===== src/rtl/m16_imit.sv =====
// M16 telemetry-stream imitator: free-running NRZ Orb bit stream built from
// frame/phrase markers, a phrase counter word and fixed data words.
module m16_imit #(
   parameter int unsigned BIT_DIV     = 16,
   parameter logic [11:0] DATA_WORD   = 12'h666,
   parameter logic [11:0] FRAME_MARK  = 12'hF12,
   parameter logic [11:0] PHRASE_MARK = 12'h0ED
) (
   input  logic clk100,
   input  logic clr,
   output logic Orb_serial
);

   localparam logic [15:0] DIV_LAST = 16'(BIT_DIV - 1);

   logic [15:0] div_cnt_q, div_cnt_d;
   logic [3:0]  bit_cnt_q, bit_cnt_d;
   logic [3:0]  word_cnt_q, word_cnt_d;
   logic [4:0]  phrase_cnt_q, phrase_cnt_d;
   logic        orb_q, orb_d;
   logic [11:0] word_cur;

   always_comb begin
      word_cur = DATA_WORD;
      if (word_cnt_q == 4'd0) begin
         word_cur = (phrase_cnt_q == 5'd0) ? FRAME_MARK : PHRASE_MARK;
      end else if (word_cnt_q == 4'd1) begin
         word_cur = {7'b0, phrase_cnt_q};
      end
   end

   always_comb begin
      div_cnt_d    = (div_cnt_q == DIV_LAST) ? 16'd0 : div_cnt_q + 16'd1;
      bit_cnt_d    = bit_cnt_q;
      word_cnt_d   = word_cnt_q;
      phrase_cnt_d = phrase_cnt_q;
      orb_d        = orb_q;
      if (div_cnt_q == 16'd0) begin
         orb_d = word_cur[bit_cnt_q];
         if (bit_cnt_q == 4'd0) begin
            bit_cnt_d  = 4'd11;
            // word (16) and phrase (32) counts are full powers of two, so they wrap naturally
            word_cnt_d = word_cnt_q + 4'd1;
            if (word_cnt_q == 4'd15) begin
               phrase_cnt_d = phrase_cnt_q + 5'd1;
            end
         end else begin
            bit_cnt_d = bit_cnt_q - 4'd1;
         end
      end
   end

   always_ff @(posedge clk100 or negedge clr) begin
      if (!clr) begin
         div_cnt_q    <= 16'd0;
         bit_cnt_q    <= 4'd11;
         word_cnt_q   <= 4'd0;
         phrase_cnt_q <= 5'd0;
         orb_q        <= 1'b0;
      end else begin
         div_cnt_q    <= div_cnt_d;
         bit_cnt_q    <= bit_cnt_d;
         word_cnt_q   <= word_cnt_d;
         phrase_cnt_q <= phrase_cnt_d;
         orb_q        <= orb_d;
      end
   end

   assign Orb_serial = orb_q;

endmodule


===== config.mk =====
export PLATFORM = asap7
export DESIGN_NAME = m16_imit
export DESIGN_NICKNAME = d
export VERILOG_FILES = /design/src/rtl/m16_imit.sv
export SDC_FILE = /design/constraint.sdc
export NUM_CORES = 1
export LEC_CHECK = 0
export BUFFER_PORTS_ARGS = -buffer_cell BUFx2_ASAP7_75t_R
export CORE_MARGIN = 0.5
export CORE_UTILIZATION = 40
export CORNER = BC
export DETAILED_ROUTE_END_ITERATION = 16
export PLACE_DENSITY = 0.57
export RECOVER_POWER = 50
export SLEW_MARGIN = 15
export SYNTH_ARGS = -nofsm -noshare
export SYNTH_HDL_FRONTEND = slang
export SYNTH_SLANG_ARGS = --single-unit

===== constraint.sdc =====
# times in ps, capacitances in fF
create_clock -name clk100 -period 640 [get_ports clk100]
set_clock_uncertainty 5 [all_clocks]
set_input_delay 64 -clock clk100 [delete_from_list [all_inputs] [get_ports clk100]]
set_output_delay 64 -clock clk100 [all_outputs]
set_load 0.5 [all_outputs]

==> impl_metrics.toml, run 1 <==
[run_status]
status = "finished clean"

[grt]
grt-busiest-layer = "M3"
use_m2_pct = 12.6
grt_pass1_wl_microns = 597
grt_pass1_vias = 1388
globalRoute.totalOverflow = 0
grt_usage_pct = 6.16
grt.m4_usage_pct = 2.04
gr-usage-m3_pct = 13.3
grt_max_degree = 31

[yosys]
synth_cells = 148
yosys.area.top_type = "DFFASRHQNx1"
ys_types = 24
ys_ff_latch = 30
netlist_top_cells_area = "DFFASRHQNx1 (48%), XOR2x2 (9.4%), XNOR2x2 (5.4%), AND4x1 (3.0%), OR4x1 (3.0%)"
ys_seq_area_share_pct = 47.8
syn_avg_cell_area_sq_um = 0.161
synth_area_sq_um = 23.8
synth_top_area_share_pct = 47.8
yosys_warnings = 1

[clocking]
cts.path.max_buffers = 2
clock-root-buffer = "BUFx2"
cts_buffers = 5
clock_latency_ps = 37
cts_hold_buf = 0
path_clk_slew_ps = 23
cts.repair.resized = 0
cts_tree = "done"
cts_setup_buffers = 0
cts.sink_count = 30
htreeDepth = 2

[critical_path]
cp_data_required_time_ps = 658
r2r_start = "div_cnt_q[0]$_DFF_PN0_"
startpoint = "div_cnt_q[0]$_DFF_PN0_"
start_kind = "flop"
path_class = "flop to flop"
critPathMaxFanout = 6
cp-end-kind = "flop"
arrival_ps = 271

[timing]
final_max_slew_viol_count = 0
maxSlewHeadroom_pct = 67.9
rsz0062_at_grt = "no"
tns_ps = 0
hold_viol = 0
finalCritPeriodShare_pct = 39.5
fin_worst_hold_slack_ps = 34.5
setup_viol = 0
tightest_slew_ps = 103
max_freq_ghz = 3.96
finalCriticalPeriod_ps = 253

[route]
final_antenna_net_count = 0
drt_pass1_iterations = 3
drt_iter0_markers = 24
drc = 0
routed_wl_microns = 349
viasPerCell = 6.14
vias = 1449
wl_per_cell_microns = 1.48

[floorplan]
ios = 3
rows = 28
initial_core_util_pct = 41.0
core_area_sq_um = 58.0
die_area_sq_um = 75.9
chipWidth_microns = 8.71
chipHeight_microns = 8.71

[final_layout]
syn_to_final_growth_pct = 13.5
final_layout_size_suffix_gt1_share_pct = 28.9
fin_area_sq_um = 27.0
layout.nets = 181
final_util_pct = 46.6
num_antenna_cells = 0

[power_and_ir_drop]
seq_power_share_pct = 45.6
p_total_uw = 88.0
p_sw_share_pct = 32.4
p_int_uw = 59.4
combPwrFrac_pct = 3.6
power.switching_uw = 28.5
power.density_nw_per_um2 = 3260
leakage_uw = 0.0132
clockPowerShare_pct = 50.8
ir_worst_vdd_uv = 1080

[placement]
hpwlAfterDp_microns = 249
dpl_cell_area_sq_um = 26.3
port_buffers = 2
gp_congestion = 0.527

[min_path]
hold_class = "input port to asynchronous set/reset pin"

[job]
drv_cap = 0
[flip-flops by register name, indices dropped and copies added (netlist names)]
signal,cells
Orb_serial,1
bit_cnt_q,4
div_cnt_q,16
phrase_cnt_q,5
word_cnt_q,4
[synthesized netlist by cell type]
| cell | count |
|---|---|
| AND2x2 | 7 |
| AND3x1 | 4 |
| AND4x1 | 7 |
| AND5x1 | 4 |
| AOI211x1 | 1 |
| AOI21x1 | 4 |
| BUFx2 | 7 |
| DFFASRHQNx1 | 30 |
| INVx1 | 12 |
| NAND2x1 | 3 |
| NAND3x1 | 2 |
| NOR2x1 | 6 |
| NOR3x1 | 1 |
| OA211x2 | 2 |
| OA21x2 | 5 |
| OAI21x1 | 6 |
| OR2x2 | 5 |
| OR3x1 | 8 |
| OR4x1 | 7 |
| OR4x2 | 1 |
| OR5x1 | 3 |
| TIEHIx1 | 1 |
| XNOR2x2 | 8 |
| XOR2x2 | 14 |
[kinds of logic (layout without fill, tap and decap cells)]
family,count (synthesis),in the layout,synth area share (%)
other,1,30,0.184
xor gates and xnor gates,22,22,14.8
AOI/OAI and AO/OA,18,18,8.76
DFF,30,30,47.8
buffers and inverters,19,22,4.35
and+or+nand+nor,58,58,24.1
[layer usage]
layer	part of all wire, %	wire, microns	vias to the layer above
M7	0	0	-
M1	-	-	542
M5	1.7	6	0
M4	5.4	19	7
M6	0	0	0
M2	39	136	851
M3	54	187	49
[through the flow]
stage / setup WS [ps] / std cells
3_3_place_gp: 396 / 228
5_1_grt: 382 / 236
4_1_cts: 388 / 236
3_5_place_dp: 393 / 228
6_report: 387 / 236
2_1_floorplan: 402 / 177
[cell usage in the layout (no fill, tap or decap), drive strengths merged]
cell type	Yosys	layout
OR3	8	8
AND3	4	4
BUF	7	8
XNOR2	8	8
DFFASRHQN	30	30
AND4	7	7
OA21	5	5
AOI21	4	4
AND2	7	7
OAI21	6	6
XOR2	14	14
OR4	8	8
OR5	3	3
NOR2	6	6
AND5	4	4
OA211	2	2
TIEHI	1	30
AOI211	1	1
NAND3	2	2
NOR3	1	1
INV	12	14
NAND2	3	3
OR2	5	5
[power groups by stage]
stage / clock [uW] / combinational [uW] / sequential [uW]
2_1_floorplan: 0 / 1.58 / 41.5
3_3_place_gp: 0 / 3.11 / 41.5
3_5_place_dp: 0 / 3.12 / 41.5
4_1_cts: 45.7 / 3.14 / 40.1
5_1_grt: 47.5 / 3.49 / 40.1
6_report: 44.6 / 3.16 / 40.1
[cell type report]
class / count / area [sq um]
flip-flops and latches: 30 / 11.4
fillers: 290 / 31.0
clock inverters: 2 / 0.146
tie cells: 30 / 1.31
clock buffers: 6 / 0.539
multi-input cells: 98 / 11.3
repair buffers: 2 / 0.146
well taps: 56 / 1.63
inverters: 12 / 0.525
[worst paths after layout]
path,end,slack [ps],depth (start not counted)
max,div_cnt_q[15]$_DFF_PN0_,387,5
min,bit_cnt_q[2]$_DFFE_PN0P_,34,1
max reg2reg,div_cnt_q[15]$_DFF_PN0_,387,5
min reg2reg,div_cnt_q[0]$_DFF_PN0_,41,0
max in group asynchronous,bit_cnt_q[3]$_DFFE_PN1P_,553,1
min in group clk100,div_cnt_q[0]$_DFF_PN0_,41,0
[worst max-delay path, cell delays in order (launching register included)]
cell	delay [ps]
DFFASRHQNx1	59
OR4x1	41
OR4x2	44
OR3x1	32
OR4x1	30
XOR2x2	25
Power figures use the tool's default switching activity.
==> inputs of run 2 (changes only) <==
Clock period 640 ps to 260 ps, I/O delays scaled along.
==> run 2 against run 1 <==
  * The flow now finishes with violations (negative hold slack)
  * Register-to-register slack worse by 360 ps
  * Wire length up 0.29%
  * Sequential power up 150%
  * Cell count increased by 2.1%
  * Critical path type unchanged
  * Highest routed layer unchanged
==> impl_metrics.toml, run 2 (synthesis gave the netlist of run 1 again) <==
[run_status]
status = "finished, violations left"
violations = "negative hold slack"

[route]
final_antenna_net_count = 0
dr_wl_m4_microns = 15
routed_wl_microns = 350
drt_iter0_markers = 1
drt_pass1_iterations = 2
viasPerCell = 5.99
routedLengthm2_microns = 137
vias = 1443
wl_m3_microns = 191
wl_per_cell_microns = 1.45
drc = 0

[floorplan]
core_area_sq_um = 58.0
chipWidth_microns = 8.71
initial_core_util_pct = 41.0
rows = 28
chipHeight_microns = 8.71
ios = 3
die_area_sq_um = 75.9

[critical_path]
cp-end-kind = "flop"
path_class = "flop to flop"
arrival_ps = 249
critPathMaxFanout = 5
start_kind = "flop"
cp_data_required_time_ps = 276

[final_layout]
num_antenna_cells = 0
final_layout_size_suffix_gt1_share_pct = 30.8
final_util_pct = 47.4
mostFrequentLayoutCells = "DFFASRHQNx1 (30), TIEHIx1 (30), XOR2x2 (14)"
biggestRegsByFlops = "div_cnt_q x16, phrase_cnt_q x5"
top_register = "div_cnt_q"
layout.nets = 188
largest_register_ffs = 16
syn_to_final_growth_pct = 15.5

[grt]
use_m2_pct = 13.6
gr-usage-m3_pct = 13.1
grt_pass1_vias = 1341
globalRoute.totalOverflow = 0
grt-busiest-layer = "M2"
grt.m4_usage_pct = 2.10
grt_pass1_wl_microns = 603
grt_max_degree = 31
grt_usage_pct = 6.27

[timing]
fin_worst_hold_slack_ps = -4.64
setup_viol = 0
hold_viol = 6
tightest_slew_ps = 111
tns_ps = 0
worst_slack_ps = 27.3
final_max_slew_viol_count = 0
maxSlewHeadroom_pct = 65.3
max_freq_ghz = 4.30
finalCriticalPeriod_ps = 233
rsz0062_at_grt = "no"
finalCritPeriodShare_pct = 89.5

[power_and_ir_drop]
leakage_uw = 0.0140
ir_worst_vdd_uv = 1990
power.density_nw_per_um2 = 7370

[clocking]
cts_hold_buf = 0
clock-root-buffer = "BUFx2"
cts_tree = "done"
cts.sink_count = 30
cts.repair.resized = 0
htreeDepth = 2
cts.path.max_buffers = 2
cts_setup_buffers = 0
path_clk_slew_ps = 19
cts_buffers = 5
clock_latency_ps = 35

[min_path]
hold_class = "input port to asynchronous set/reset pin"

[placement]
gp_congestion = 0.525
hpwlAfterDp_microns = 261
port_buffers = 2
dp_slack_ps = 31.5

[job]
drv_cap = 0
[run 2: changes by cell type in the layout (fill, tap and decap cells not counted)]
cell	delta
INVx3	-2
BUFx3	+7
[run 2: final timing paths]
| kind | from | end | slack [ps] | cells after the start |
|---|---|---|---|---|
| min reg2reg | div_cnt_q[0]$_DFF_PN0_ | div_cnt_q[0]$_DFF_PN0_ | 43 | 1 |
| max reg2reg | div_cnt_q[2]$_DFF_PN0_ | div_cnt_q[15]$_DFF_PN0_ | 27 | 5 |
| max | div_cnt_q[2]$_DFF_PN0_ | div_cnt_q[15]$_DFF_PN0_ | 27 | 5 |
| max in group asynchronous | clr | bit_cnt_q[3]$_DFFE_PN1P_ | 196 | 1 |
| min in group clk100 | div_cnt_q[0]$_DFF_PN0_ | div_cnt_q[0]$_DFF_PN0_ | 43 | 1 |
| min | clr | bit_cnt_q[2]$_DFFE_PN0P_ | -5 | 1 |
[run 2: area by class of cell]
cell class	count	area, sq um
fillers	307	30.5
flip-flops and latches	30	11.4
multi-input cells	98	11.3
well taps	56	1.63
tie cells	30	1.31
repair buffers	9	0.758
clock buffers	6	0.539
inverters	12	0.525
[run 2: where the power goes]
group	internal [uW]	total (uW)	switching (uW)
Clock	43.1	95.9	52.7
Combinational	0.283	7.75	7.45
Sequential	99.1	99.1	0
[run 2: per-layer routing]
layer / up-vias / part of all wire [%]
M1: 554 / -
M2: 842 / 39
M3: 41 / 55
M4: 6 / 4.3
M5: 0 / 1.4
M6: 0 / 0
M7: - / 0
[run 2: metrics by stage]
| step | cell area [sq um] | cells | power [uW] | hold WS [ps] |
|---|---|---|---|---|
| 2_1_floorplan | 25.1 | 177 | 106 | -4.79 |
| 3_3_place_gp | 26.9 | 235 | 110 | 40.1 |
| 3_5_place_dp | 26.9 | 235 | 110 | 41.0 |
| 4_1_cts | 27.5 | 241 | 205 | 0.585 |
| 5_1_grt | 27.5 | 241 | 211 | 0.490 |
| 6_report | 27.5 | 241 | 203 | -4.64 |
[run 2: worst max-delay path, stage by stage, from the launching register on]
cell         delay [ps]
DFFASRHQNx1          53
OR4x1                40
OR4x2                35
OR3x1                30
OR4x1                30
XOR2x2               25
==> inputs of run 3 (changes only) <==
Settings changed: SETUP_SLACK_MARGIN from default to 20.0.
Clock period 260 ps to 240 ps, I/O delays scaled along.
==> run 3 against run 2 <==
  * The run now ends clean
  * Clock power grew 61%
  * Power up 33%
  * Utilization is 1.5 points higher
  * Maximum frequency is 7.3% higher
  * Count of clock-buffer cells in the layout up 1
  * Largest cell class unchanged
  * Largest power group is now clock
==> impl_metrics.toml, run 3 (synthesis gave the netlist of run 1 again) <==
[critical_path]
cpPeakStageDelay_ps = 54
critPathMaxFanout = 5
path_cells = "OR4x1 -> OR4x2 -> OR3x2 -> OR4x1 -> XOR2x2"
cp_data_required_time_ps = 259
r2r_start = "div_cnt_q[2]$_DFF_PN0_"
start_kind = "flop"
arrival_ps = 236
cp_top_family = "simple AND/OR/NAND/NOR gates"
cp-end-kind = "flop"
critPathMostFrequentCell = "OR4x1"
path_buf_inv = 0
startpoint = "div_cnt_q[2]$_DFF_PN0_"
path_class = "flop to flop"
crit_path_top_delay_cell = "DFFASRHQNx1"

[placement]
dpl_cell_area_sq_um = 26.9
dp_cells = 235
gp_congestion = 0.544
port_buffers = 2
dp_slack_ps = 16.4
hpwlAfterDp_microns = 262

[power_and_ir_drop]
combPwrFrac_pct = 3.2
power.switching_uw = 76.3
ir_worst_vdd_uv = 2520
p_sw_share_pct = 28.3
leakage_uw = 0.0153
power.density_nw_per_um2 = 9520
clockPowerShare_pct = 57.1
p_int_uw = 194
seq_power_share_pct = 39.6

[final_layout]
top_register = "div_cnt_q"
final_cell_count_no_fill = 249
syn_to_final_growth_pct = 19.2
mostFrequentLayoutCells = "DFFASRHQNx1 (30), TIEHIx1 (30), XOR2x2 (14)"
fin_area_sq_um = 28.4
final_layout_size_suffix_gt1_share_pct = 34.2
num_antenna_cells = 0
layout.nets = 194
nFillCells = 305
largest_register_ffs = 16
biggestRegsByFlops = "div_cnt_q x16, phrase_cnt_q x5"

[clocking]
cts.sink_count = 30
htreeDepth = 2
cts.path.max_buffers = 2
clock_latency_ps = 38
cts_tree = "done"
cts_buffers = 5
path_clk_slew_ps = 23
clock-root-buffer = "BUFx2"

[route]
viasPerCell = 5.89
routed_wl_microns = 360
vias = 1467
drc = 0
wl_per_cell_microns = 1.45
drt_iter0_markers = 16
drt_pass1_iterations = 3
final_antenna_net_count = 0

[grt]
globalRoute.totalOverflow = 0
grt_max_degree = 31
grt_usage_pct = 6.47
grt_pass1_vias = 1382
grt_pass1_wl_microns = 623

[floorplan]
initial_core_util_pct = 41.0
die_area_sq_um = 75.9
ios = 3
rows = 28
chipHeight_microns = 8.71
chipWidth_microns = 8.71
core_area_sq_um = 58.0

[run_status]
status = "finished clean"

[timing]
setup_viol = 0
final_max_slew_viol_count = 0
finalCriticalPeriod_ps = 217
max_freq_ghz = 4.61
fin_worst_hold_slack_ps = 5.63
tns_ps = 0
finalCritPeriodShare_pct = 90.4
tightest_slew_ps = 104
hold_viol = 0
worst_slack_ps = 23.1
rsz0062_at_grt = "no"
maxSlewHeadroom_pct = 67.5

[job]
drv_cap = 0

[min_path]
hold_class = "input port to asynchronous set/reset pin"
## run 3: cell count changes in the layout (fill, tap and decap cells not counted), sizes merged
cell	previous run	this run
BUF	15	22
INV	12	13
## run 3: worst reg2reg max path, delay by kind of cell, from the launching register on
kind / cells / stage delay [ps]
xor+xnor: 1 / 24
simple gates: 4 / 121
flops: 1 / 54
## run 3: layer usage
metal / GRT usage [%] / routed length, microns
M4: 2.21 / 18
M3: 13.3 / 191
M6: 0 / 0
M2: 13.9 / 142
M7: 0 / 0
M5: 2.19 / 7
## run 3: final timing paths
check	end	slack [ps]	cells after the start
min in group clk100	div_cnt_q[0]$_DFF_PN0_	46	1
hold reg to reg	div_cnt_q[0]$_DFF_PN0_	46	1
setup / recovery	div_cnt_q[15]$_DFF_PN0_	23	5
hold / removal	phrase_cnt_q[0]$_DFFE_PN0P_	6	2
max in group asynchronous	bit_cnt_q[3]$_DFFE_PN1P_	174	2
setup reg to reg	div_cnt_q[15]$_DFF_PN0_	23	5
## run 3: layout make-up
cell class | count | area (sq um) | share of cell area, %
Clock buffer | 7 | 0.831 | 2.93
Clock inverter | 1 | 0.0729 | 0.257
Inverter | 12 | 0.525 | 1.85
Multi-Input combinational cell | 98 | 11.4 | 40.0
Sequential cell | 30 | 11.4 | 40.1
Tap cell | 56 | 1.63 | 5.76
Tie cell | 30 | 1.31 | 4.62
Timing Repair Buffer | 15 | 1.27 | 4.47
## run 3: repair_timing
item	4_1_cts	5_1_grt
pin swaps	0	2
hold endpoints to repair	26	0
resized for setup	1	0
hold buffers	1	0
gates cloned	0	0
setup endpoints to repair	3	2
setup buffers	3	2
## run 3: power by group through the flow
stage / clock, uW / sequential (uW) / combinational (uW)
CTS: 157 / 107 / 8.71
global placement: 0 / 111 / 8.29
finish: 154 / 107 / 8.76
global route: 162 / 107 / 9.65
detailed placement: 0 / 111 / 8.37
floorplan: 0 / 111 / 4.19
## run 3: through the flow
stage                     utilization, %  total power [uW]
final                               48.9               270
after global routing                48.9               279
after CTS                           48.6               273
after detailed placement            46.5               119
after global placement              46.5               119
after floorplan                        -               115
